The PDK used here is IHP SG13G2 with a modified .lib file: the timing, capacitance and power values were changed, while the .lef, .gds and wire RC files are unchanged. All results below are for the modified .lib, and differ from what the original PDK gives.

$ cat src/rtl/rv_pkg.sv
// Shared RV front-end types: data width, fetch FSM states, buffered instruction entry.
// Pure declarations; no timing or flow-control behaviour of its own.
package rv_pkg;

  localparam int XLEN = 32;
  localparam logic [XLEN-1:0] DEFAULT_RESET_PC = 32'h0000_0000;

  typedef enum logic [1:0] {
    ST_RESET = 2'd0,
    ST_FETCH = 2'd1,
    ST_FLUSH = 2'd2
  } fetch_state_t;

  typedef struct packed {
    logic [XLEN-1:0] instr;
    logic [XLEN-1:0] pc;
  } fetch_entry_t;

  function automatic logic [XLEN-1:0] align_word(input logic [XLEN-1:0] a);
    return a & ~XLEN'(3);
  endfunction

endpackage

$ cat src/rtl/fetch_unit_if.sv
// Fetch unit bundle: imem request/response, decode-side instruction stream and redirect.
// master = fetch unit side; slave = memory/decode/branch side. Valid/ready on both streams.
interface fetch_unit_if;
  import rv_pkg::*;

  logic            imem_req_valid;
  logic            imem_req_ready;
  logic [XLEN-1:0] imem_req_addr;
  logic            imem_rsp_valid;
  logic [XLEN-1:0] imem_rsp_data;
  logic            instr_valid;
  logic            instr_ready;
  logic [XLEN-1:0] instr;
  logic [XLEN-1:0] instr_pc;
  logic            redirect_valid;
  logic [XLEN-1:0] redirect_pc;

  modport master (
    output imem_req_valid, imem_req_addr, instr_valid, instr, instr_pc,
    input  imem_req_ready, imem_rsp_valid, imem_rsp_data, instr_ready,
    input  redirect_valid, redirect_pc
  );

  modport slave (
    input  imem_req_valid, imem_req_addr, instr_valid, instr, instr_pc,
    output imem_req_ready, imem_rsp_valid, imem_rsp_data, instr_ready,
    output redirect_valid, redirect_pc
  );

endinterface

$ cat src/rtl/fetch_fifo.sv
// Instruction buffer of {instr, pc}; push visible at the head one cycle later (no bypass).
// No backpressure of its own: the caller's credit scheme keeps pushes within DEPTH; flush wins.
module fetch_fifo
  import rv_pkg::*;
#(
  parameter int DEPTH = 2,
  localparam int CW = $clog2(DEPTH + 1)
) (
  input  logic          clk,
  input  logic          rst_n,
  input  logic          flush,
  input  logic          push,
  input  fetch_entry_t  push_entry,
  input  logic          pop,
  output fetch_entry_t  head,
  output logic [CW-1:0] count
);

  localparam int PW = (DEPTH > 1) ? $clog2(DEPTH) : 1;

  fetch_entry_t  mem [DEPTH];
  logic [PW-1:0] rd_ptr;
  logic [PW-1:0] wr_ptr;
  logic          do_push;
  logic          do_pop;

  function automatic logic [PW-1:0] ptr_inc(input logic [PW-1:0] p);
    return (p == PW'(DEPTH - 1)) ? '0 : p + 1'b1;
  endfunction

  assign do_pop  = pop && (count != '0);
  assign do_push = push && ((count != CW'(DEPTH)) || do_pop);
  assign head    = mem[rd_ptr];

  always_ff @(posedge clk or negedge rst_n) begin
    if (!rst_n) begin
      rd_ptr <= '0;
      wr_ptr <= '0;
      count  <= '0;
    end else if (flush) begin
      rd_ptr <= '0;
      wr_ptr <= '0;
      count  <= '0;
    end else begin
      if (do_pop)  rd_ptr <= ptr_inc(rd_ptr);
      if (do_push) wr_ptr <= ptr_inc(wr_ptr);
      count <= count + CW'(do_push) - CW'(do_pop);
    end
  end

  // Storage needs no reset: nothing is read past the head while count is zero.
  always_ff @(posedge clk) begin
    if (do_push && !flush) mem[wr_ptr] <= push_entry;
  end

endmodule

$ cat src/rtl/fetch_unit.sv
// Sequential instruction fetch with redirect; response in cycle N reaches decode in N+1.
// Requests are credit-limited to FIFO_DEPTH (in flight + buffered); decode stalls via instr_ready.
module fetch_unit
  import rv_pkg::*;
#(
  parameter logic [XLEN-1:0] RESET_PC   = DEFAULT_RESET_PC,
  parameter int              FIFO_DEPTH = 2
) (
  input logic          clk,
  input logic          rst_n,
  fetch_unit_if.master bus
);

  localparam int CW = $clog2(FIFO_DEPTH + 1);
  localparam int SW = CW + 2;

  fetch_state_t    state;
  logic [XLEN-1:0] pc;
  logic [CW-1:0]   live;
  logic [CW-1:0]   stale;
  logic [CW-1:0]   fifo_count;
  logic [SW-1:0]   inflight;
  fetch_entry_t    head;
  fetch_entry_t    push_entry;
  logic            redir;
  logic            accept;
  logic            rsp_stale;
  logic            rsp_live;
  logic            push;
  logic            pop;
  logic [CW-1:0]   live_next;
  logic [CW-1:0]   stale_next;
  logic [CW-1:0]   stale_redir;
  logic [XLEN-1:0] rsp_pc;

  assign inflight = SW'(live) + SW'(stale) + SW'(fifo_count);
  assign bus.imem_req_valid = (state != ST_RESET) && (inflight < SW'(FIFO_DEPTH));
  assign bus.imem_req_addr  = pc;

  assign redir     = bus.redirect_valid && (state != ST_RESET);
  assign accept    = bus.imem_req_valid && bus.imem_req_ready;
  assign rsp_stale = bus.imem_rsp_valid && (stale != '0);
  assign rsp_live  = bus.imem_rsp_valid && (stale == '0);

  // Live requests are always consecutive words ending just below pc, so the
  // oldest one (the one answering now) sits live words back.
  assign rsp_pc     = pc - XLEN'({live, 2'b00});
  assign push_entry = '{instr: bus.imem_rsp_data, pc: rsp_pc};
  assign push       = rsp_live && !redir;
  assign pop        = bus.instr_valid && bus.instr_ready && !redir;

  assign live_next   = live + CW'(accept) - CW'(rsp_live);
  assign stale_next  = stale - CW'(rsp_stale);
  assign stale_redir = stale + live + CW'(accept) - CW'(bus.imem_rsp_valid);

  always_ff @(posedge clk or negedge rst_n) begin
    if (!rst_n) begin
      state <= ST_RESET;
      pc    <= RESET_PC;
      live  <= '0;
      stale <= '0;
    end else begin
      case (state)
        ST_RESET: state <= ST_FETCH;
        default: begin
          if (redir) begin
            pc    <= align_word(bus.redirect_pc);
            live  <= '0;
            stale <= stale_redir;
            state <= (stale_redir != '0) ? ST_FLUSH : ST_FETCH;
          end else begin
            if (accept) pc <= pc + 32'd4;
            live  <= live_next;
            stale <= stale_next;
            if (state == ST_FLUSH && stale_next == '0) state <= ST_FETCH;
          end
        end
      endcase
    end
  end

  fetch_fifo #(.DEPTH(FIFO_DEPTH)) u_fifo (
    .clk        (clk),
    .rst_n      (rst_n),
    .flush      (redir),
    .push       (push),
    .push_entry (push_entry),
    .pop        (pop),
    .head       (head),
    .count      (fifo_count)
  );

  assign bus.instr_valid = (fifo_count != '0);
  assign bus.instr       = bus.instr_valid ? head.instr : '0;
  assign bus.instr_pc    = bus.instr_valid ? head.pc : '0;

endmodule

$ cat src/flat_wrapper.sv
// flat-port wrapper written by rule: the top's interface ports become plain ports
module fetch_unit_flat import rv_pkg::*;
#(
  parameter logic [XLEN-1:0] RESET_PC   = DEFAULT_RESET_PC,
  parameter int              FIFO_DEPTH = 2
)
  (clk, rst_n, bus_imem_req_valid, bus_imem_req_addr, bus_instr_valid, bus_instr, bus_instr_pc, bus_imem_req_ready, bus_imem_rsp_valid, bus_imem_rsp_data, bus_instr_ready, bus_redirect_valid, bus_redirect_pc);
  fetch_unit_if bus_i ();
  input logic clk;
  input logic rst_n;
  output wire logic [$bits(bus_i.imem_req_valid)-1:0] bus_imem_req_valid;
  output wire logic [$bits(bus_i.imem_req_addr)-1:0] bus_imem_req_addr;
  output wire logic [$bits(bus_i.instr_valid)-1:0] bus_instr_valid;
  output wire logic [$bits(bus_i.instr)-1:0] bus_instr;
  output wire logic [$bits(bus_i.instr_pc)-1:0] bus_instr_pc;
  input wire logic [$bits(bus_i.imem_req_ready)-1:0] bus_imem_req_ready;
  input wire logic [$bits(bus_i.imem_rsp_valid)-1:0] bus_imem_rsp_valid;
  input wire logic [$bits(bus_i.imem_rsp_data)-1:0] bus_imem_rsp_data;
  input wire logic [$bits(bus_i.instr_ready)-1:0] bus_instr_ready;
  input wire logic [$bits(bus_i.redirect_valid)-1:0] bus_redirect_valid;
  input wire logic [$bits(bus_i.redirect_pc)-1:0] bus_redirect_pc;
  assign bus_imem_req_valid = bus_i.imem_req_valid;
  assign bus_imem_req_addr = bus_i.imem_req_addr;
  assign bus_instr_valid = bus_i.instr_valid;
  assign bus_instr = bus_i.instr;
  assign bus_instr_pc = bus_i.instr_pc;
  assign bus_i.imem_req_ready = bus_imem_req_ready;
  assign bus_i.imem_rsp_valid = bus_imem_rsp_valid;
  assign bus_i.imem_rsp_data = bus_imem_rsp_data;
  assign bus_i.instr_ready = bus_instr_ready;
  assign bus_i.redirect_valid = bus_redirect_valid;
  assign bus_i.redirect_pc = bus_redirect_pc;
  fetch_unit #(.RESET_PC(RESET_PC), .FIFO_DEPTH(FIFO_DEPTH)) u_core (.clk(clk), .rst_n(rst_n), .bus(bus_i));
endmodule
$ cat config.mk
export PLATFORM = ihp-sg13g2
export DESIGN_NAME = fetch_unit_flat
export DESIGN_NICKNAME = d
export VERILOG_FILES = /design/src/rtl/rv_pkg.sv /design/src/rtl/fetch_unit_if.sv /design/src/rtl/fetch_fifo.sv /design/src/rtl/fetch_unit.sv /design/src/flat_wrapper.sv
export SDC_FILE = /design/constraint.sdc
export NUM_CORES = 1
export LEC_CHECK = 0
export CAP_MARGIN = 0
export CORE_MARGIN = 24
export CORE_UTILIZATION = 50
export CTS_CLUSTER_SIZE = 4
export DETAILED_ROUTE_END_ITERATION = 10
export DONT_BUFFER_PORTS = 1
export LIB_FILES = /design/modified/sg13g2_stdcell_typ_1p20V_25C.lib
export PLACE_DENSITY = 0.65
export SLEW_MARGIN = 10
export SYNTH_ARGS = -nofsm -noshare
export SYNTH_HDL_FRONTEND = slang
export SYNTH_SLANG_ARGS = --single-unit
$ cat constraint.sdc
create_clock -name clk -period 3.35 [get_ports clk]
set_input_delay 0.5025 -clock clk [delete_from_list [all_inputs] [get_ports clk]]
set_output_delay 0.5025 -clock clk [all_outputs]
set_load 0.05 [all_outputs]
$ cat ihp-sg13g2_excerpts/config.mk
# From ihp-sg13g2/config.mk (excerpt)
# A value set with ?= is a default, which the design's own settings replace.
export DONT_USE_CELLS += \
sg13g2_lgcp_1 \
sg13g2_sighold \
sg13g2_slgcp_1 \
sg13g2_dfrbp_2
export MIN_ROUTING_LAYER    ?= Metal2
export MAX_ROUTING_LAYER    ?= Metal5
$ cat ihp-sg13g2_excerpts/tech.lef
# From ihp-sg13g2/lef/sg13g2_tech.lef (excerpt)
LAYER Metal1
  TYPE ROUTING ;
  DIRECTION HORIZONTAL ;
  PITCH 0.42 ;
  WIDTH 0.16 ;
END Metal1
LAYER Metal2
  TYPE ROUTING ;
  DIRECTION VERTICAL ;
  PITCH 0.48 ;
  WIDTH 0.20 ;
END Metal2
LAYER Metal3
  TYPE ROUTING ;
  DIRECTION HORIZONTAL ;
  PITCH 0.42 ;
  WIDTH 0.20 ;
END Metal3
LAYER Metal4
  TYPE ROUTING ;
  DIRECTION VERTICAL ;
  PITCH 0.48 ;
  WIDTH 0.20 ;
END Metal4
LAYER Metal5
  TYPE ROUTING ;
  DIRECTION HORIZONTAL ;
  PITCH 0.42 ;
  WIDTH 0.20 ;
END Metal5
# From ihp-sg13g2/lef/sg13g2_stdcell.lef (excerpt)
SITE CoreSite
  CLASS CORE ;
  SIZE 0.48 BY 3.78 ;
END CoreSite
$ cat ihp-sg13g2_excerpts/setRC.tcl
# From ihp-sg13g2/setRC.tcl (excerpt)
# Resistance in kohm and capacitance in pF, per um of wire. Final timing uses extracted values instead.
set_layer_rc -layer Metal2 -resistance 2.53519E-03 -capacitance 1.69121E-04
set_layer_rc -layer Metal3 -resistance 1.54329E-03 -capacitance 1.82832E-04
set_layer_rc -layer Metal4 -resistance 6.31424E-04 -capacitance 1.66454E-04
set_layer_rc -layer Metal5 -resistance 6.84051E-04 -capacitance 8.57431E-05
set_wire_rc -signal -resistance 2.07259E-03 -capacitance 1.73072E-04
set_wire_rc -clock -resistance 2.48603E-03 -capacitance 1.44812E-04
$ cat ihp-sg13g2_excerpts/modified/cells.lib
/* Modified .lib (not the original IHP SG13G2 values) */
/* An excerpt, not the whole library; the values are the modified ones that the flow read. Cells:
   for some kinds of gate, the type with the most instances after synthesis (run 1). Some cells of
   the worst setup path after synthesis (run 1) are included. Some of that path's arcs have their
   delay table, with only the index points near the path's slews and loads. Where several tables fit
   an arc's edges, the slowest sets its delay; tables that set no delay on this path are left out.
   The other tables are samples, cut to their first index points. Other cells, attributes and tables
   are omitted. */
/* /design/modified/sg13g2_stdcell_typ_1p20V_25C.lib (modified) */
library (sg13g2_stdcell_typ_1p20V_25C) {
  delay_model : table_lookup;
  capacitive_load_unit (1,pf);
  leakage_power_unit : "1pW";
  time_unit : "1ns";
  voltage_unit : "1V";
  nom_voltage : 1.2;
  power_lut_template (POWER_7x7ds1) {
    variable_1 : input_transition_time;
    variable_2 : total_output_net_capacitance;
  }
  lu_table_template (TIMING_DELAY_7x7ds1) {
    variable_1 : input_net_transition;
    variable_2 : total_output_net_capacitance;
  }
  power_lut_template (passive_POWER_7x1ds1) {
    variable_1 : input_transition_time;
  }
  cell (sg13g2_a21oi_1) {
    area : 9.072;
    cell_leakage_power : 125.925;
    pin (Y) {
      direction : "output";
      function : "!((A1*A2)+B1)";
      max_capacitance : 0.3;
      timing () {
        related_pin : "A1";
        timing_sense : negative_unate;
        timing_type : combinational;
        cell_rise (TIMING_DELAY_7x7ds1) {
          index_1 ("0.0186, 0.0966, 0.174");
          index_2 ("0.001, 0.0234");
          values ( \
            "0.0379973, 0.144749", \
            "0.0588447, 0.171041", \
            "0.0702566, 0.193146" \
          );
        }
      }
    }
    pin (A1) {
      direction : "input";
      capacitance : 0.00340573;
      rise_capacitance : 0.00337409;
      fall_capacitance : 0.00343737;
    }
    pin (A2) {
      direction : "input";
      capacitance : 0.00344592;
      rise_capacitance : 0.00349828;
      fall_capacitance : 0.00339357;
    }
    pin (B1) {
      direction : "input";
      capacitance : 0.00325247;
      rise_capacitance : 0.00333214;
      fall_capacitance : 0.0031728;
    }
  }
  cell (sg13g2_and2_1) {
    area : 9.072;
    cell_leakage_power : 184.397;
    pin (X) {
      direction : "output";
      function : "(A*B)";
      max_capacitance : 0.3;
      timing () {
        related_pin : "A";
        timing_sense : positive_unate;
        timing_type : combinational;
        cell_rise (TIMING_DELAY_7x7ds1) {
          index_1 ("0.0186, 0.0966, 0.174");
          index_2 ("0.001, 0.0234");
          values ( \
            "0.0543639, 0.110767", \
            "0.0807595, 0.137961", \
            "0.098081, 0.15596" \
          );
        }
      }
    }
    pin (A) {
      direction : "input";
      capacitance : 0.00244086;
      rise_capacitance : 0.0024426;
      fall_capacitance : 0.00243911;
    }
    pin (B) {
      direction : "input";
      capacitance : 0.00243468;
      rise_capacitance : 0.00248592;
      fall_capacitance : 0.00238343;
    }
  }
  cell (sg13g2_buf_1) {
    area : 7.2576;
    cell_leakage_power : 124.658;
    pin (X) {
      direction : "output";
      function : "A";
      max_capacitance : 0.3;
    }
    pin (A) {
      direction : "input";
      capacitance : 0.00178808;
      rise_capacitance : 0.00181126;
      fall_capacitance : 0.0017649;
    }
  }
  cell (sg13g2_buf_4) {
    area : 14.5152;
    pin (X) {
      direction : "output";
      function : "A";
      max_capacitance : 1.2;
      timing () {
        related_pin : "A";
        timing_sense : positive_unate;
        timing_type : combinational;
        cell_rise (TIMING_DELAY_7x7ds1) {
          index_1 ("0.0186, 0.0966");
          index_2 ("0.001, 0.0936");
          values ( \
            "0.0786576, 0.162584", \
            "0.124944, 0.210183" \
          );
        }
        cell_fall (TIMING_DELAY_7x7ds1) {
          index_1 ("0.0186, 0.0966, 0.174");
          index_2 ("0.001, 0.0936, 0.156");
          values ( \
            "0.0693135, 0.140577, 0.179885", \
            "0.110828, 0.183211, 0.222694", \
            "0.138223, 0.212921, 0.252368" \
          );
        }
      }
    }
    pin (A) {
      direction : "input";
      capacitance : 0.0029247;
      rise_capacitance : 0.00304877;
      fall_capacitance : 0.00280064;
    }
  }
  cell (sg13g2_buf_8) {
    area : 23.5872;
    pin (X) {
      direction : "output";
      function : "A";
      max_capacitance : 2.4;
      timing () {
        related_pin : "A";
        timing_sense : positive_unate;
        timing_type : combinational;
        cell_rise (TIMING_DELAY_7x7ds1) {
          index_1 ("0.0186, 0.0966");
          index_2 ("0.001, 0.1872");
          values ( \
            "0.0620161, 0.142869", \
            "0.103983, 0.186141" \
          );
        }
      }
    }
    pin (A) {
      direction : "input";
      capacitance : 0.00676697;
      rise_capacitance : 0.00687999;
      fall_capacitance : 0.00665395;
    }
  }
  cell (sg13g2_dfrbpq_1) {
    area : 48.9888;
    cell_leakage_power : 719.828;
    pin (Q) {
      direction : "output";
      function : "IQ";
      max_capacitance : 0.3;
      timing () {
        related_pin : "CLK";
        timing_sense : non_unate;
        timing_type : rising_edge;
        cell_rise (TIMING_DELAY_7x7ds1) {
          index_1 ("0.0186, 0.0966");
          index_2 ("0.001, 0.0234, 0.039");
          values ( \
            "0.15006, 0.212694, 0.254277", \
            "0.186128, 0.249314, 0.291009" \
          );
        }
      }
    }
    pin (CLK) {
      direction : "input";
      capacitance : 0.00246502;
      rise_capacitance : 0.00264272;
      fall_capacitance : 0.00225769;
      internal_power () {
        rise_power (passive_POWER_7x1ds1) {
          index_1 ("0.0186, 0.0966, 0.174");
          values ( \
            "0.0108259, 0.0104473, 0.0104732" \
          );
        }
      }
    }
    pin (D) {
      direction : "input";
      capacitance : 0.00126346;
      rise_capacitance : 0.00125448;
      fall_capacitance : 0.00127245;
    }
    pin (RESET_B) {
      direction : "input";
      capacitance : 0.00452713;
      rise_capacitance : 0.00453597;
      fall_capacitance : 0.00451976;
    }
    ff (IQ,IQN) {
      clear : "RESET_B'";
      clocked_on : "CLK";
      next_state : "D";
    }
  }
  cell (sg13g2_inv_1) {
    area : 5.4432;
    cell_leakage_power : 139.867;
    pin (Y) {
      direction : "output";
      function : "!(A)";
      max_capacitance : 0.3;
      timing () {
        related_pin : "A";
        timing_sense : negative_unate;
        timing_type : combinational;
        cell_rise (TIMING_DELAY_7x7ds1) {
          index_1 ("0.0186, 0.0966");
          index_2 ("0.001, 0.0234, 0.039");
          values ( \
            "0.0252946, 0.104423, 0.157609", \
            "0.0489951, 0.156676, 0.211981" \
          );
        }
      }
    }
    pin (A) {
      direction : "input";
      capacitance : 0.00283878;
      rise_capacitance : 0.00289001;
      fall_capacitance : 0.00278755;
    }
  }
  cell (sg13g2_mux2_1) {
    area : 18.144;
    cell_leakage_power : 399.069;
    pin (X) {
      direction : "output";
      function : "(!S*A0)+(S*A1)";
      max_capacitance : 0.3;
      timing () {
        related_pin : "S";
        timing_sense : negative_unate;
        timing_type : combinational;
        when : "(A0 * !A1)";
        cell_fall (TIMING_DELAY_7x7ds1) {
          index_1 ("0.0186, 0.0966, 0.174");
          index_2 ("0.001, 0.0234");
          values ( \
            "0.113658, 0.167841", \
            "0.141033, 0.195158", \
            "0.158478, 0.212505" \
          );
        }
      }
      internal_power () {
        related_pin : "S";
        rise_power (POWER_7x7ds1) {
          index_1 ("0.0186, 0.0966, 0.174");
          index_2 ("0.001, 0.0234");
          values ( \
            "0.0124352, 0.0129566", \
            "0.01231, 0.012805", \
            "0.0122673, 0.0126653" \
          );
        }
      }
    }
    pin (A0) {
      direction : "input";
      capacitance : 0.00325324;
      rise_capacitance : 0.00330292;
      fall_capacitance : 0.00320355;
    }
    pin (A1) {
      direction : "input";
      capacitance : 0.00337499;
      rise_capacitance : 0.00342447;
      fall_capacitance : 0.00332551;
    }
    pin (S) {
      direction : "input";
      capacitance : 0.00590886;
      rise_capacitance : 0.00596301;
      fall_capacitance : 0.00585472;
    }
  }
  cell (sg13g2_nand2_1) {
    area : 7.2576;
    cell_leakage_power : 94.2449;
    pin (Y) {
      direction : "output";
      function : "!(A*B)";
      max_capacitance : 0.3;
      internal_power () {
        related_pin : "B";
        rise_power (POWER_7x7ds1) {
          index_1 ("0.0186, 0.0966, 0.174");
          index_2 ("0.001, 0.0234, 0.039");
          values ( \
            "0.00222505, 0.00239335, 0.00236519", \
            "0.00205104, 0.00223807, 0.002244", \
            "0.00218375, 0.00216773, 0.00221006" \
          );
        }
      }
    }
    pin (A) {
      direction : "input";
      capacitance : 0.00337654;
      rise_capacitance : 0.00342534;
      fall_capacitance : 0.00332774;
    }
    pin (B) {
      direction : "input";
      capacitance : 0.0034844;
      rise_capacitance : 0.00362236;
      fall_capacitance : 0.00334643;
    }
  }
  cell (sg13g2_nand2b_1) {
    area : 9.072;
    pin (Y) {
      direction : "output";
      function : "!(!A_N*B)";
      max_capacitance : 0.3;
      timing () {
        related_pin : "B";
        timing_sense : negative_unate;
        timing_type : combinational;
        cell_fall (TIMING_DELAY_7x7ds1) {
          index_1 ("0.0186, 0.0966, 0.174");
          index_2 ("0.001, 0.0234");
          values ( \
            "0.0412624, 0.144432", \
            "0.0666743, 0.183083", \
            "0.0822142, 0.216726" \
          );
        }
      }
    }
    pin (A_N) {
      direction : "input";
      capacitance : 0.00262335;
      rise_capacitance : 0.00265836;
      fall_capacitance : 0.00258834;
    }
    pin (B) {
      direction : "input";
      capacitance : 0.00353968;
      rise_capacitance : 0.00367814;
      fall_capacitance : 0.00340124;
    }
  }
  cell (sg13g2_nor2_1) {
    area : 7.2576;
    cell_leakage_power : 131.848;
    pin (Y) {
      direction : "output";
      function : "!(A+B)";
      max_capacitance : 0.3;
    }
    pin (A) {
      direction : "input";
      capacitance : 0.00319271;
      rise_capacitance : 0.00316279;
      fall_capacitance : 0.00322264;
    }
    pin (B) {
      direction : "input";
      capacitance : 0.00306501;
      rise_capacitance : 0.00314241;
      fall_capacitance : 0.00298761;
    }
  }
  cell (sg13g2_nor2b_1) {
    area : 9.072;
    pin (Y) {
      direction : "output";
      function : "!(A+!B_N)";
      max_capacitance : 0.3;
      timing () {
        related_pin : "B_N";
        timing_sense : positive_unate;
        timing_type : combinational;
        cell_rise (TIMING_DELAY_7x7ds1) {
          index_1 ("0.0186, 0.0966, 0.174");
          index_2 ("0.001, 0.0234, 0.039");
          values ( \
            "0.0488856, 0.138175, 0.199236", \
            "0.0716917, 0.16115, 0.222398", \
            "0.0863525, 0.175934, 0.23716" \
          );
        }
      }
    }
    pin (A) {
      direction : "input";
      capacitance : 0.00306965;
      rise_capacitance : 0.00314725;
      fall_capacitance : 0.00299206;
    }
    pin (B_N) {
      direction : "input";
      capacitance : 0.00237923;
      rise_capacitance : 0.00241094;
      fall_capacitance : 0.00234753;
    }
  }
  cell (sg13g2_nor3_2) {
    area : 16.3296;
    pin (Y) {
      direction : "output";
      function : "!(A+B+C)";
      max_capacitance : 0.6;
      timing () {
        related_pin : "B";
        timing_sense : negative_unate;
        timing_type : combinational;
        cell_rise (TIMING_DELAY_7x7ds1) {
          index_1 ("0.0186, 0.0966, 0.174");
          index_2 ("0.001, 0.0468");
          values ( \
            "0.0439943, 0.183189", \
            "0.0606856, 0.202972", \
            "0.0705874, 0.220779" \
          );
        }
      }
    }
    pin (A) {
      direction : "input";
      capacitance : 0.00604767;
      rise_capacitance : 0.00597861;
      fall_capacitance : 0.00611674;
    }
    pin (B) {
      direction : "input";
      capacitance : 0.00603939;
      rise_capacitance : 0.00603766;
      fall_capacitance : 0.00604111;
    }
    pin (C) {
      direction : "input";
      capacitance : 0.00585044;
      rise_capacitance : 0.00603031;
      fall_capacitance : 0.00567057;
    }
  }
  cell (sg13g2_o21ai_1) {
    area : 9.072;
    cell_leakage_power : 176.03;
    pin (Y) {
      direction : "output";
      function : "!((A1+A2)*B1)";
      max_capacitance : 0.3;
      timing () {
        related_pin : "A1";
        timing_sense : negative_unate;
        timing_type : combinational;
        cell_rise (TIMING_DELAY_7x7ds1) {
          index_1 ("0.0186, 0.0966");
          index_2 ("0.001, 0.0234");
          values ( \
            "0.0487943, 0.163248", \
            "0.0696043, 0.186903" \
          );
        }
      }
    }
    pin (A1) {
      direction : "input";
      capacitance : 0.00380985;
      rise_capacitance : 0.00391452;
      fall_capacitance : 0.00370518;
    }
    pin (A2) {
      direction : "input";
      capacitance : 0.00377488;
      rise_capacitance : 0.00398612;
      fall_capacitance : 0.00356364;
    }
    pin (B1) {
      direction : "input";
      capacitance : 0.00362688;
      rise_capacitance : 0.00372857;
      fall_capacitance : 0.00352519;
    }
  }
  cell (sg13g2_or3_1) {
    area : 12.7008;
    cell_leakage_power : 236.531;
    pin (X) {
      direction : "output";
      function : "(A+B+C)";
      max_capacitance : 0.3;
      timing () {
        related_pin : "A";
        timing_sense : positive_unate;
        timing_type : combinational;
        cell_rise (TIMING_DELAY_7x7ds1) {
          index_1 ("0.0186, 0.0966");
          index_2 ("0.001, 0.0234, 0.039");
          values ( \
            "0.0645564, 0.132197, 0.175907", \
            "0.105442, 0.173477, 0.217147" \
          );
        }
      }
    }
    pin (A) {
      direction : "input";
      capacitance : 0.00236075;
      rise_capacitance : 0.00237038;
      fall_capacitance : 0.00235113;
    }
    pin (B) {
      direction : "input";
      capacitance : 0.00230014;
      rise_capacitance : 0.00233359;
      fall_capacitance : 0.0022667;
    }
    pin (C) {
      direction : "input";
      capacitance : 0.0021868;
      rise_capacitance : 0.00227444;
      fall_capacitance : 0.00209917;
    }
  }
  cell (sg13g2_tiehi) {
    area : 7.2576;
    cell_leakage_power : 81.2925;
    pin (L_HI) {
      direction : "output";
      function : "1";
    }
  }
  cell (sg13g2_xnor2_1) {
    area : 14.5152;
    cell_leakage_power : 317.47;
    pin (Y) {
      direction : "output";
      function : "!(A^B)";
      max_capacitance : 0.3;
      timing () {
        related_pin : "A";
        timing_sense : non_unate;
        timing_type : combinational;
        cell_rise (TIMING_DELAY_7x7ds1) {
          index_1 ("0.0186, 0.0966");
          index_2 ("0.001, 0.0234");
          values ( \
            "0.0511323, 0.17523", \
            "0.0770215, 0.205468" \
          );
        }
      }
    }
    pin (A) {
      direction : "input";
      capacitance : 0.00590288;
      rise_capacitance : 0.00593773;
      fall_capacitance : 0.00586803;
    }
    pin (B) {
      direction : "input";
      capacitance : 0.00534273;
      rise_capacitance : 0.00536509;
      fall_capacitance : 0.00532036;
    }
  }
}
Results with the modified .lib:
# --- Word-level counts from Yosys, hierarchy flattened ---
# Memory sizes are Yosys's and may differ from the RTL's.
# Index checks and enable logic that the tools add are counted.
word_totals:
  inputBits: 70
  ramBits: 128
  mem_count: 1
  output_inout_bits: 98
  wordCells: 71
  register_bits: 42
op_classes:
  mux: 19
  reduce_logical: 26
  n_bitwise: 1
  add_sub_neg: 14
  order_cmp: 1
  eq_ne: 2
memory_table:
  columns: ["memory", "depth", "width", "read_ports", "rd_ports_with_merged_regs", "wr", "line_no", "source"]
  rows:
  - ["u_core.u_fifo.mem", 2, 64, 1, 0, 1, "fetch_fifo.sv:21", "fetch_entry_t mem [DEPTH];"]
op_table:
  columns: ["operator", "n"]
  rows:
  - ["$mux 32", 4]
  - ["$add 32x3->32 const B", 1]
  - ["$sub 32x4->32", 1]
  - ["$mux 2", 7]
  - ["$reduce_bool 2->1", 7]
  - ["$logic_and 1x1->1", 12]
  - ["$mux 1", 8]
  - ["$sub 2x1->2", 4]
  - ["$add 2x1->2", 3]
  - ["$logic_not 2->1", 3]
  - ["$add 4x2->4", 1]
  - ["$lt 4x2->1 const B", 1]
  - ["$add 2x2->3", 1]
  - ["$reduce_bool 3->1", 1]
  - ["$add 1x1->1 const B", 2]
  - ["$add 2x2->2", 1]
  - ["$eq 2x2->1 const B", 1]
  - ["$ne 2x2->1 const B", 1]
  - ["$reduce_and 2->1", 1]
  - ["$logic_not 1->1", 1]
  - ["$logic_or 1x1->1", 1]
  - ["$not 1->1", 1]

# --- Depth between registers and ports, before layout ---
# Gate-level depths: netlist (run 1).
logic_depth:
  word_depth: 11
  ltp_mapped: 10
  ltp_nobuf: 7

# --- Cells and area by module ---
# Synthesis (run 1) repeated with hierarchy kept, for this count alone.
hier_totals:
  hier_cells: 816
  hier_area_um2: 16933.8
by_module_without_submodules:
  columns: ["module", "cells_each", "area_each_um2", "n_inst", "seq_area_each_um2"]
  rows:
  - ["fetch_fifo", 374, 10973.5, 1, 6466.5]
  - ["fetch_unit", 442, 5960.3, 1, 1763.6]

# --- Worst setup path before layout (run 1) ---
# OpenSTA, ideal clock, no wires.
synth_path:
  path_type: "input to register"
  startpoint: "in bus_imem_rsp_valid"
  endpoint: "mem u_core.u_fifo.mem[0][43] (netlist name)"
  required_ns: 3.235
  stages: 9
  setup_time_ns: 0.115
  arrival_ns: 1.434
  n_path_buf: 4
  path_slack_ns: 1.801
  path_cell_list: "buf_4 -> nor2b_1 -> nand2b_1 -> buf_4 -> nor3_2 -> nor2b_1 -> buf_8 -> buf_4 -> mux2_1"
synth_between:
  elab_chain_len: 6
synth_rtl:
  columns: ["item", "line_no", "source"]
  rows:
  - ["from (decl)", "flat_wrapper.sv:17", "input wire logic [$bits(bus_i.imem_rsp_valid)-1:0] bus_imem_rsp_valid;"]
  - ["$logic_and 1x1->1", "fetch_unit.sv:43", "assign rsp_live = bus.imem_rsp_valid && (stale == '0);"]
  - ["$logic_and 1x1->1", "fetch_unit.sv:49", "assign push = rsp_live && !redir;"]
  - ["$logic_and 1x1->1", "fetch_fifo.sv:32", "assign do_push = push && ((count != CW'(DEPTH)) || do_pop);"]
  - ["$logic_and 1x1->1", "fetch_fifo.sv:53", "if (do_push && !flush) mem[wr_ptr] <= push_entry;"]
  - ["$mux 1", "fetch_fifo.sv:53", null]
  - ["$mux 1 (not written as such)", "fetch_fifo.sv:53", null]
  - ["to (decl)", "fetch_fifo.sv:21", null]
# No other way between the ends.

# --- Final worst setup path (run 1) ---
layout_path:
  startpoint: "reg u_core.u_fifo.rd_ptr"
  endpoint: "out bus_instr[1]"
layout_between:
  elab_chain_len: 2
layout_rtl:
  columns: ["item", "line_no", "source"]
  rows:
  - ["from (decl)", "fetch_fifo.sv:22", "logic [PW-1:0] rd_ptr;"]
  - ["from (signal assigned)", "fetch_fifo.sv:45", "if (do_pop) rd_ptr <= ptr_inc(rd_ptr);"]
  - ["$mem_v2 2x64", null, null]
  - ["$mux 32", "fetch_unit.sv:94", "assign bus.instr = bus.instr_valid ? head.instr : '0;"]
  - ["to (decl)", "flat_wrapper.sv:14", "output wire logic [$bits(bus_i.instr)-1:0] bus_instr;"]
# No other way between the ends.

# --- Use of the excerpt's cells after synthesis (run 1) ---
synth_cells_by_type:
  columns: ["cell_type", "n", "total_area_um2"]
  rows:
  - ["dfrbpq_1", 164, 8034.2]
  - ["nand2_1", 138, 1001.5]
  - ["a21oi_1", 103, 934.4]
  - ["o21ai_1", 69, 626.0]
  - ["mux2_1", 66, 1197.5]
  - ["nand2b_1", 66, 598.8]
  - ["buf_1", 57, 413.7]
  - ["nor2_1", 53, 384.7]
  - ["xnor2_1", 35, 508.0]
  - ["buf_4", 18, 261.3]
  - ["nor2b_1", 10, 90.7]
  - ["inv_1", 7, 38.1]
  - ["buf_8", 6, 141.5]
  - ["nor3_2", 6, 98.0]
  - ["or3_1", 5, 63.5]
  - ["and2_1", 5, 45.4]
  - ["tiehi", 1, 7.3]
  - ["other types (19)", 136, 1533.1]
  - ["total", 945, 15977.5]

# --- Worst setup path after synthesis (run 1), arc by arc ---
# OpenSTA, ideal clock, no wires.
synth_path_start:
  path_type: "input to register"
  port_arrival_ns: 0.5025
synth_arcs:
  columns: ["cell_type", "pins", "edges", "in_slew_ns", "output_load_pF", "arc_delay_ns"]
  rows:
  - ["buf_4", "A->X", "rise->rise", 0.0000, 0.0236, 0.0880]
  - ["nor2b_1", "B_N->Y", "rise->rise", 0.0443, 0.0147, 0.1110]
  - ["nand2b_1", "B->Y", "rise->fall", 0.0956, 0.0028, 0.0757]
  - ["buf_4", "A->X", "fall->fall", 0.0427, 0.0391, 0.1116]
  - ["nor3_2", "B->Y", "fall->rise", 0.0496, 0.0130, 0.0876]
  - ["nor2b_1", "B_N->Y", "rise->rise", 0.0810, 0.0069, 0.0906]
  - ["buf_8", "A->X", "rise->rise", 0.0568, 0.0223, 0.0919]
  - ["buf_4", "A->X", "rise->rise", 0.0293, 0.0596, 0.1382]
  - ["mux2_1", "S->X", "rise->fall", 0.0832, 0.0013, 0.1370]
synth_path_end:
  arrival_ns: 1.4341
  required_ns: 3.2353
  path_slack_ns: 1.8011

Results with the modified .lib:
==> impl_metrics.csv, run 1 <==
group,metric,value,unit
run_status,status,"finished with violations",
run_status,violations,"max-fanout violations",
die,start_util,51.5,%
critical_path,worstPathMaxFanout,8,
cells_and_area,area_growth,12.9,%
critical_path,cp-end-kind,"primary output",
synthesis,synth_cells,945,
synthesis,ys_seq_area_share,50.3,%
grt,grt_overflow,0,
placed_design,numPortBuffers,0,
critical_path,worst-path-buf-inv,4,
cts,cts_made_buffers,49,
synthesis,synth.distinct_cells,36,
sta,slew_violations,0,
pwr,pwr_density_cell,499,nW/µm²
pwr,power_leakage,1280,nW
grt,metal3_usage,14.1,%
critical_path,critPathTopFamily,"buffers and inverters",
sta,hold_viol_final,0,
critical_path,arrival,1870,ps
die,io_pins,168,
routing,wl_metal4,173,µm
critical_path,path_common_cell,"buf_1",
routing,viasPerCell,5.73,
placed_design,dpl.hpwl,23400,µm
critical_path,crit_cells,6,
critical_path,r2r_cells,7,
cts,cts_tree,"built",
placed_design,pre_cts_ws,1200,ps
routing,drc,0,
grt,top_usage_layer,"Metal2",
grt,use_metal4,0,%
critical_path,slowest_delay,310,ps
sta,finalClockSkew,11.8,ps
synthesis,synth-seq-cells,164,
cells_and_area,nets,1176,
sta,setup_tns,0,ps
routing,drtPass1Iterations,4,
worst_hold_path,holdPathStages,1,
routing,drtIter0Drc,282,
cells_and_area,drive_gt1_share,5.78,%
sta,timing.fmax,0.421,GHz
routing,wl,29700,µm
critical_path,slowest_stage,"a21oi_1",
cells_and_area,final_cell_mix,"164 x dfrbpq_1, 138 x nand2_1, 124 x tiehi",
sta,finalCriticalPeriod,2370,ps
die,coreArea,31000,µm²
die,placementRows,46,
cells_and_area,layout_commonest_cell,"dfrbpq_1",
synthesis,avgSynthCellArea,16.9,µm²
cts,cts.sinks,164,
grt,grt_antenna_before_repair,0,
synthesis,syn_area,16000,µm²
pwr,vdd_drop_max,0.00500,V
cts,clock_path_buffers,3,
synthesis,synth_warnings,1,
synthesis,synth_top_area_share,50.3,%
die,die_area,51400,µm²
worst_hold_path,hp-class,"input port to flop",
placed_design,place_congestion,0.554,
sta,slew_headroom,80.8,%
grt,globalRouteTotalUtil,7.82,%
cts,htreeDepth,5,
grt,grt_first_pass_wirelength,45900,µm
cts,hold_buffers,0,
cts,cts-root-buf,"buf_8",
critical_path,worstSetupStartpointType,"flop",
cts,clock_latency,390,ps
die,die_w,227,µm
routing,wire_per_inst,26.8,µm
routing,vias,6345,
cells_and_area,n_antenna_cell,0,
sta,rsz0062_at_grt,"no",
synthesis,yosys-top-cells-area,"dfrbpq_1 50%, mux2_1 7.5%, nand2_1 6.3%",
routing,detail-route-antenna-nets,0,
sta,fin_ws,975,ps
cts,cts.clk_slew.worst_paths,30,ps
critical_path,crit_chain,"buf_1, buf_1, buf_1, buf_1, nand2_1, a21oi_1",
sta,setup_viol,0,
sta,period_share,70.9,%
cts,cts_setup_buffers,0,
sta,tightest_slew,481,ps
grt,grt_pass1_vias,6658,
grt,grtUsagemetal2,17.5,%
cells_and_area,fillCellCount,1623,
pwr,total_power,9.01,mW
die,tapCellCount,0,
routing,drt-metal2-wl,14700,µm
grt,grt_max_degree,41,
critical_path,crit_required,2850,ps
flow_run,drv_cap,0,
synthesis,synthFlopType,"dfrbpq_1",
routing,wl_metal3,14800,µm
synthesis,synth_top_cell_by_area,"dfrbpq_1",
cts,cts_resized,0,
die,die_h,227,µm
critical_path,path_class,"flop to primary output",
sta,drv_fanout,1,
==> power breakdown <==
part           switching [mW]  internal, mW
combinational            1.61          1.08
clock                   0.565          1.27
sequential              0.657          3.82
==> worst register-to-register path: cells and delay by family, from the launching register on <==
family / cells / stage delay (ps)
and+or+nand+nor: 3 / 850
DFF: 1 / 340
buffers and inverters: 1 / 290
AOI/OAI and AO/OA: 2 / 240
xor gates and xnor gates: 1 / 170
==> cells in the mapped netlist, types with 3 or more instances <==
library cell  count
nand4_1           9
buf_1            57
nand2b_1         66
and4_1            4
xnor2_1          35
dfrbpq_1        164
xor2_1           29
nor3_2            6
a21oi_1         103
inv_1             7
o21ai_1          69
nor3_1           17
nor4_1            8
mux2_1           66
nand2_1         138
nor2b_1          10
nor2_1           53
nor4_2            3
nand3_1          22
and2_1            5
or2_1             5
buf_2            23
or4_1             3
buf_8             6
or3_1             5
buf_4            18
==> worst paths after layout <==
| path | start | end | slack, ps |
|---|---|---|---|
| max in group asynchronous | rst_n | u_core.bus.imem_req_addr[31] | 3100 |
| hold / removal | bus_redirect_valid | u_core.u_fifo.count[0] | 180 |
| min in group asynchronous | rst_n | u_core.state[0] | 210 |
| setup reg to reg | u_core.bus.imem_req_addr[2] | u_core.u_fifo.mem[0][28] | 1340 |
| setup / recovery | u_core.u_fifo.rd_ptr | bus_instr[1] | 980 |
| hold reg to reg | u_core.u_fifo.mem[1][8] | u_core.u_fifo.mem[1][8] | 270 |
==> cells by family after synthesis <==
| logic type | Yosys count | synth area share [%] |
|---|---|---|
| other cells | 2 | 0.0908 |
| xor+xnor | 64 | 5.81 |
| buf+inv | 112 | 6.70 |
| mux | 66 | 7.49 |
| compound gates | 177 | 10.2 |
| simple gates | 360 | 19.5 |
| flops | 164 | 50.3 |
==> registers in the layout (all words and copies together) (netlist names) <==
name                      cells
u_core.u_fifo.wr_ptr          1
u_core.bus.imem_req_addr     30
u_core.u_fifo.rd_ptr          1
u_core.u_fifo.mem           124
u_core.u_fifo.count           2
u_core.state                  2
u_core.live                   2
u_core.stale                  2
==> metal layers <==
| layer | vias up | part of all wire, % |
|---|---|---|
| Metal1 | 3471 | - |
| Metal5 | - | 0 |
| Metal3 | 46 | 50 |
| Metal2 | 2828 | 49 |
| Metal4 | 0 | 0.58 |
==> metrics by stage <==
step | hold WS [ps] | instance area, µm² | std cells | utilization, %
4_1_cts | 165 | 18000 | 1108 | 58.1
2_1_floorplan | 249 | 16900 | 1071 | -
6_report | 183 | 18000 | 1108 | 58.1
5_1_grt | 141 | 18000 | 1108 | 58.1
3_5_place_dp | 258 | 16500 | 1055 | 53.2
3_3_place_gp | 257 | 16500 | 1055 | 53.2
==> area by class of cell <==
| type | count | area, µm² | area share [%] |
|---|---|---|---|
| clock buffer | 49 | 1500 | 8.34 |
| clock inverter | 4 | 21.8 | 0.121 |
| inverter | 8 | 45.4 | 0.252 |
| multi-input combinational | 667 | 6860 | 38.0 |
| sequential | 164 | 8030 | 44.5 |
| tie | 128 | 929 | 5.15 |
| timing repair buffer | 88 | 642 | 3.56 |
(Power assumes the default switching activity.)
==> run 2: changes to the inputs <==
==> constraint.sdc (replaced) <==
create_clock -name clk -period 2.3 [get_ports clk]
set_input_delay 0.345 -clock clk [delete_from_list [all_inputs] [get_ports clk]]
set_output_delay 0.345 -clock clk [all_outputs]
set_load 0.05 [all_outputs]
Results with the modified .lib:
==> run 2 against run 1 <==
Effect of this change:
- utilization increased by 0.19 points
- first-iteration DRC count decreased by 16%
- the flow still finishes with violations (max-fanout violations)
- highest routed layer unchanged
- wire length increased by 0.92%
==> impl_metrics.csv, run 2 (synthesis gave the netlist of run 1 again) <==
group,metric,value,unit
run_status,status,"finished with violations",
run_status,violations,"max-fanout violations",
sta,finalCriticalPeriod,2020,ps
sta,finalClockSkew,5.80,ps
flow_run,drv_cap,0,
routing,drt-metal2-wl,14900,µm
grt,grt_max_degree,41,
pwr,total_power,13.1,mW
cells_and_area,fillCellCount,1646,
cells_and_area,final_cell_mix,"164 x dfrbpq_1, 138 x nand2_1, 124 x tiehi",
cells_and_area,nets,1183,
critical_path,critPathTopFamily,"buffers and inverters",
sta,rsz0062_at_grt,"no",
die,die_area,51400,µm²
cts,clock_path_buffers,3,
sta,setup_tns,0,ps
sta,tightest_slew,455,ps
routing,viasPerCell,5.70,
cells_and_area,area_growth,13.2,%
pwr,power_leakage,1260,nW
critical_path,slowest_delay,320,ps
critical_path,arrival,1680,ps
die,die_w,227,µm
sta,slew_violations,0,
placed_design,place_congestion,0.546,
placed_design,dpl.hpwl,23800,µm
routing,drtIter0Drc,236,
cts,cts.sinks,164,
sta,slew_headroom,81.9,%
cts,cts_resized,0,
sta,period_share,87.9,%
critical_path,slowest_stage,"a21oi_1",
routing,wire_per_inst,26.9,µm
cells_and_area,instances_no_fill,1115,
critical_path,crit_required,1960,ps
cts,cts_setup_buffers,0,
grt,grt_antenna_before_repair,0,
cts,cts-root-buf,"buf_8",
die,die_h,227,µm
placed_design,numPortBuffers,0,
cts,clock_latency,380,ps
cts,hold_buffers,0,
cells_and_area,post-route-util,58.3,%
die,tapCellCount,0,
pwr,pwr_density_cell,725,nW/µm²
cells_and_area,design_area,18100,µm²
cells_and_area,drive_gt1_share,6.10,%
critical_path,worstSetupStartpointType,"flop",
cells_and_area,n_antenna_cell,0,
pwr,vdd_drop_max,0.00532,V
critical_path,cp-end-kind,"primary output",
sta,timing.fmax,0.495,GHz
critical_path,worst-path-buf-inv,3,
die,start_util,51.5,%
routing,drc,0,
cts,cts_tree,"built",
routing,wl,30000,µm
grt,grt_pass1_vias,6659,
die,io_pins,168,
cells_and_area,layout_commonest_cell,"dfrbpq_1",
critical_path,path_class,"flop to primary output",
die,coreArea,31000,µm²
sta,setup_viol,0,
critical_path,path_common_cell,"buf_1",
critical_path,worstPathMaxFanout,8,
grt,grt_overflow,0,
routing,vias,6354,
placed_design,place_inst,1062,
worst_hold_path,hp-class,"input port to flop",
critical_path,crit_chain,"buf_1, buf_2, buf_1, nand2_1, a21oi_1",
routing,drtPass1Iterations,4,
cells_and_area,largest_reg_flops,124,
sta,drv_fanout,1,
routing,detail-route-antenna-nets,0,
routing,wl_metal3,14800,µm
cts,cts.clk_slew.worst_paths,30,ps
cts,htreeDepth,5,
placed_design,dpl_cell_area,16600,µm²
routing,wl_metal4,227,µm
sta,hold_viol_final,0,
grt,grt_first_pass_wirelength,45800,µm
cells_and_area,regMostFlops,"u_core.u_fifo.mem",
cts,cts_made_buffers,49,
die,placementRows,46,
grt,globalRouteTotalUtil,7.84,%
[run 2: cell types whose count changed in the layout (fill, tap and decap cells not counted)]
cell and delta:
buf_2 +4, buf_1 +3
[run 2: power breakdown]
| part | switching (mW) | internal (mW) | total [mW] |
|---|---|---|---|
| logic | 2.41 | 1.58 | 4.00 |
| registers | 0.887 | 5.57 | 6.45 |
| clock network | 0.817 | 1.86 | 2.67 |
| total | 4.12 | 9.01 | 13.1 |
[run 2: layer usage]
metal	global-route usage [%]	part of all wire, %
Metal2	17.7	50
Metal3	13.9	49
Metal4	0	0.76
Metal5	0	0
[run 2: stage by stage]
stage               hold slack (ps)  setup WS (ps)
floorplan                       249            867
global placement                257            504
detailed placement              258            470
CTS                            20.0            192
global route                   2.94           82.5
finish                         35.7            279
[run 2: path summary, 6_finish.rpt]
path                                     startpoint                           end  slack [ps]  cells past startpoint
hold / removal                   bus_redirect_valid        u_core.u_fifo.count[0]          40                      1
min in group asynchronous                     rst_n               u_core.state[0]          60                      0
setup reg to reg                    u_core.stale[0]      u_core.u_fifo.mem[0][25]         470                     10
setup / recovery               u_core.u_fifo.rd_ptr                 bus_instr[21]         280                      5
max in group asynchronous                     rst_n  u_core.bus.imem_req_addr[19]        2210                      0
hold reg to reg            u_core.u_fifo.mem[0][20]      u_core.u_fifo.mem[0][20]         270                      2
[run 2: area by class of cell]
| class | count | area (µm²) | area share [%] |
|---|---|---|---|
| clock inverters | 4 | 21.8 | 0.120 |
| flip-flops and latches | 164 | 8030 | 44.4 |
| tie cells | 128 | 929 | 5.13 |
| clock buffers | 49 | 1500 | 8.31 |
| repair buffers | 95 | 700 | 3.87 |
| multi-input cells | 667 | 6860 | 37.9 |
| inverters | 8 | 45.4 | 0.251 |
==> run 3: changes to the inputs <==
--- a/config.mk
+++ b/config.mk
@@ -6,7 +6,8 @@
 export NUM_CORES = 1
 export LEC_CHECK = 0
 export CAP_MARGIN = 0
-export CORE_MARGIN = 24
+export CORE_ASPECT_RATIO = 0.8
+export CORE_MARGIN = 22
 export CORE_UTILIZATION = 50
 export CTS_CLUSTER_SIZE = 4
 export DETAILED_ROUTE_END_ITERATION = 10
==> constraint.sdc (replaced) <==
create_clock -name clk -period 2.5 [get_ports clk]
set_input_delay 0.375 -clock clk [delete_from_list [all_inputs] [get_ports clk]]
set_output_delay 0.375 -clock clk [all_outputs]
set_load 0.05 [all_outputs]
Results with the modified .lib:
==> run 3 against run 2 <==
Effect of this change:
- critical path type unchanged
- non-clock buffer count decreased by 5
- final cell count decreased by 0.45%
- final area decreased by 0.16%
- the flow still finishes with violations (max-fanout violations)
- global-route usage about the same
- via count unchanged
==> impl_metrics.csv, run 3 (synthesis gave the netlist of run 1 again) <==
group,metric,value,unit
run_status,status,"finished with violations",
run_status,violations,"max-fanout violations",
die,die_w,244,µm
routing,detail-route-antenna-nets,0,
sta,timing.fmax,0.482,GHz
die,placementRows,42,
sta,drv_fanout,1,
cells_and_area,largest_reg_flops,124,
routing,drtIter0Drc,240,
pwr,power_leakage,1320,nW
sta,slew_violations,0,
sta,slew_headroom,80.4,%
sta,whs,66.2,ps
routing,drtPass1Iterations,4,
grt,grt_first_pass_wirelength,45100,µm
worst_hold_path,hp-class,"input port to flop",
cts,clock_latency,380,ps
critical_path,cp-end-kind,"primary output",
placed_design,dpl.hpwl,23300,µm
cts,cts_setup_buffers,0,
pwr,vdd_drop_max,0.0174,V
sta,period_share,83.0,%
placed_design,numPortBuffers,0,
routing,vias,6354,
routing,wl_metal4,279,µm
critical_path,path_class,"flop to primary output",
die,die_area,49700,µm²
sta,hold_viol_final,0,
routing,wire_per_inst,26.5,µm
grt,globalRouteTotalUtil,7.88,%
critical_path,slowest_delay,250,ps
cts,cts_resized,0,
flow_run,drv_cap,0,
sta,fin_ws,426,ps
cts,hold_buffers,0,
placed_design,place_congestion,0.549,
die,die_h,204,µm
critical_path,critPathTopFamily,"buffers and inverters",
die,coreArea,31700,µm²
sta,finalCriticalPeriod,2070,ps
critical_path,crit_required,2120,ps
grt,grt_pass1_vias,6645,
sta,setup_viol,0,
critical_path,crit_chain,"nor2_1, buf_1, buf_1, buf_1, a21oi_1",
grt,grt_overflow,0,
cts,htreeDepth,5,
cells_and_area,regMostFlops,"u_core.u_fifo.mem",
grt,grt_max_degree,41,
cells_and_area,nets,1178,
routing,wl_metal3,14500,µm
cells_and_area,layout_commonest_cell,"dfrbpq_1",
die,io_pins,168,
cts,cts_tree,"built",
cells_and_area,instances_no_fill,1110,
placed_design,pre_cts_ws,691,ps
cts,clock_path_buffers,3,
critical_path,slowest_stage,"buf_1",
pwr,pwr_density_cell,667,nW/µm²
sta,setup_tns,0,ps
critical_path,worst-path-buf-inv,3,
routing,viasPerCell,5.72,
placed_design,place_inst,1057,
sta,finalClockSkew,5.02,ps
routing,drc,0,
cells_and_area,area_growth,13.1,%
cells_and_area,n_antenna_cell,0,
placed_design,dpl_cell_area,16500,µm²
critical_path,worstPathMaxFanout,8,
cts,cts-root-buf,"buf_8",
cells_and_area,drive_gt1_share,6.49,%
cells_and_area,design_area,18100,µm²
sta,tightest_slew,490,ps
die,start_util,50.4,%
routing,wl,29400,µm
critical_path,path_common_cell,"buf_1",
cts,cts_made_buffers,49,
cells_and_area,post-route-util,57.0,%
cts,cts.clk_slew.worst_paths,30,ps
die,tapCellCount,0,
routing,drt-metal2-wl,14500,µm
sta,rsz0062_at_grt,"no",
grt,grt_antenna_before_repair,0,
critical_path,arrival,1700,ps
pwr,total_power,12.1,mW
cts,cts.sinks,164,
cells_and_area,final_cell_mix,"164 x dfrbpq_1, 138 x nand2_1, 124 x tiehi",
critical_path,worstSetupStartpointType,"flop",
-- run 3: changes by cell type in the layout (fill, tap and decap cells not counted), sizes merged --
cell / previous run / this run
buf: 144 / 139
-- run 3: worst register-to-register path: stages (launching register included) --
cell	delay, ps
dfrbpq_1	340
or3_1	240
nor3_1	80
nand4_1	430
buf_1	240
nor4_2	100
xnor2_1	150
a21oi_1	70
-- run 3: final timing paths --
kind,cells after the start,end,start,slack [ps]
min in group asynchronous,0,u_core.state[0],rst_n,90
min,1,u_core.u_fifo.count[0],bus_redirect_valid,70
max in group asynchronous,0,u_core.bus.imem_req_addr[20],rst_n,2380
max,5,bus_instr_pc[19],u_core.u_fifo.count[0],430
min reg2reg,2,u_core.u_fifo.mem[1][17],u_core.u_fifo.mem[1][17],270
max reg2reg,7,u_core.u_fifo.mem[0][27],u_core.bus.imem_req_addr[11],720
-- run 3: area by class of cell --
class	instances	area, µm²
clock buffers	49	1500
fillers	1706	13600
repair buffers	90	671
tie cells	128	929
clock inverters	4	21.8
flip-flops and latches	164	8030
multi-input cells	667	6860
inverters	8	45.4
-- run 3: where the power goes --
group / internal (mW) / switching, mW
combinational: 1.45 / 2.18
sequential: 5.12 / 0.846
clock: 1.71 / 0.752
total: 8.28 / 3.78
-- run 3: metal layers --
metal	GRT usage, %	share of wire, %	vias to the layer above
Metal4	0	0.95	2
Metal3	14.3	50	57
Metal1	-	-	3484
Metal5	0	0.024	-
Metal2	17.4	50	2811
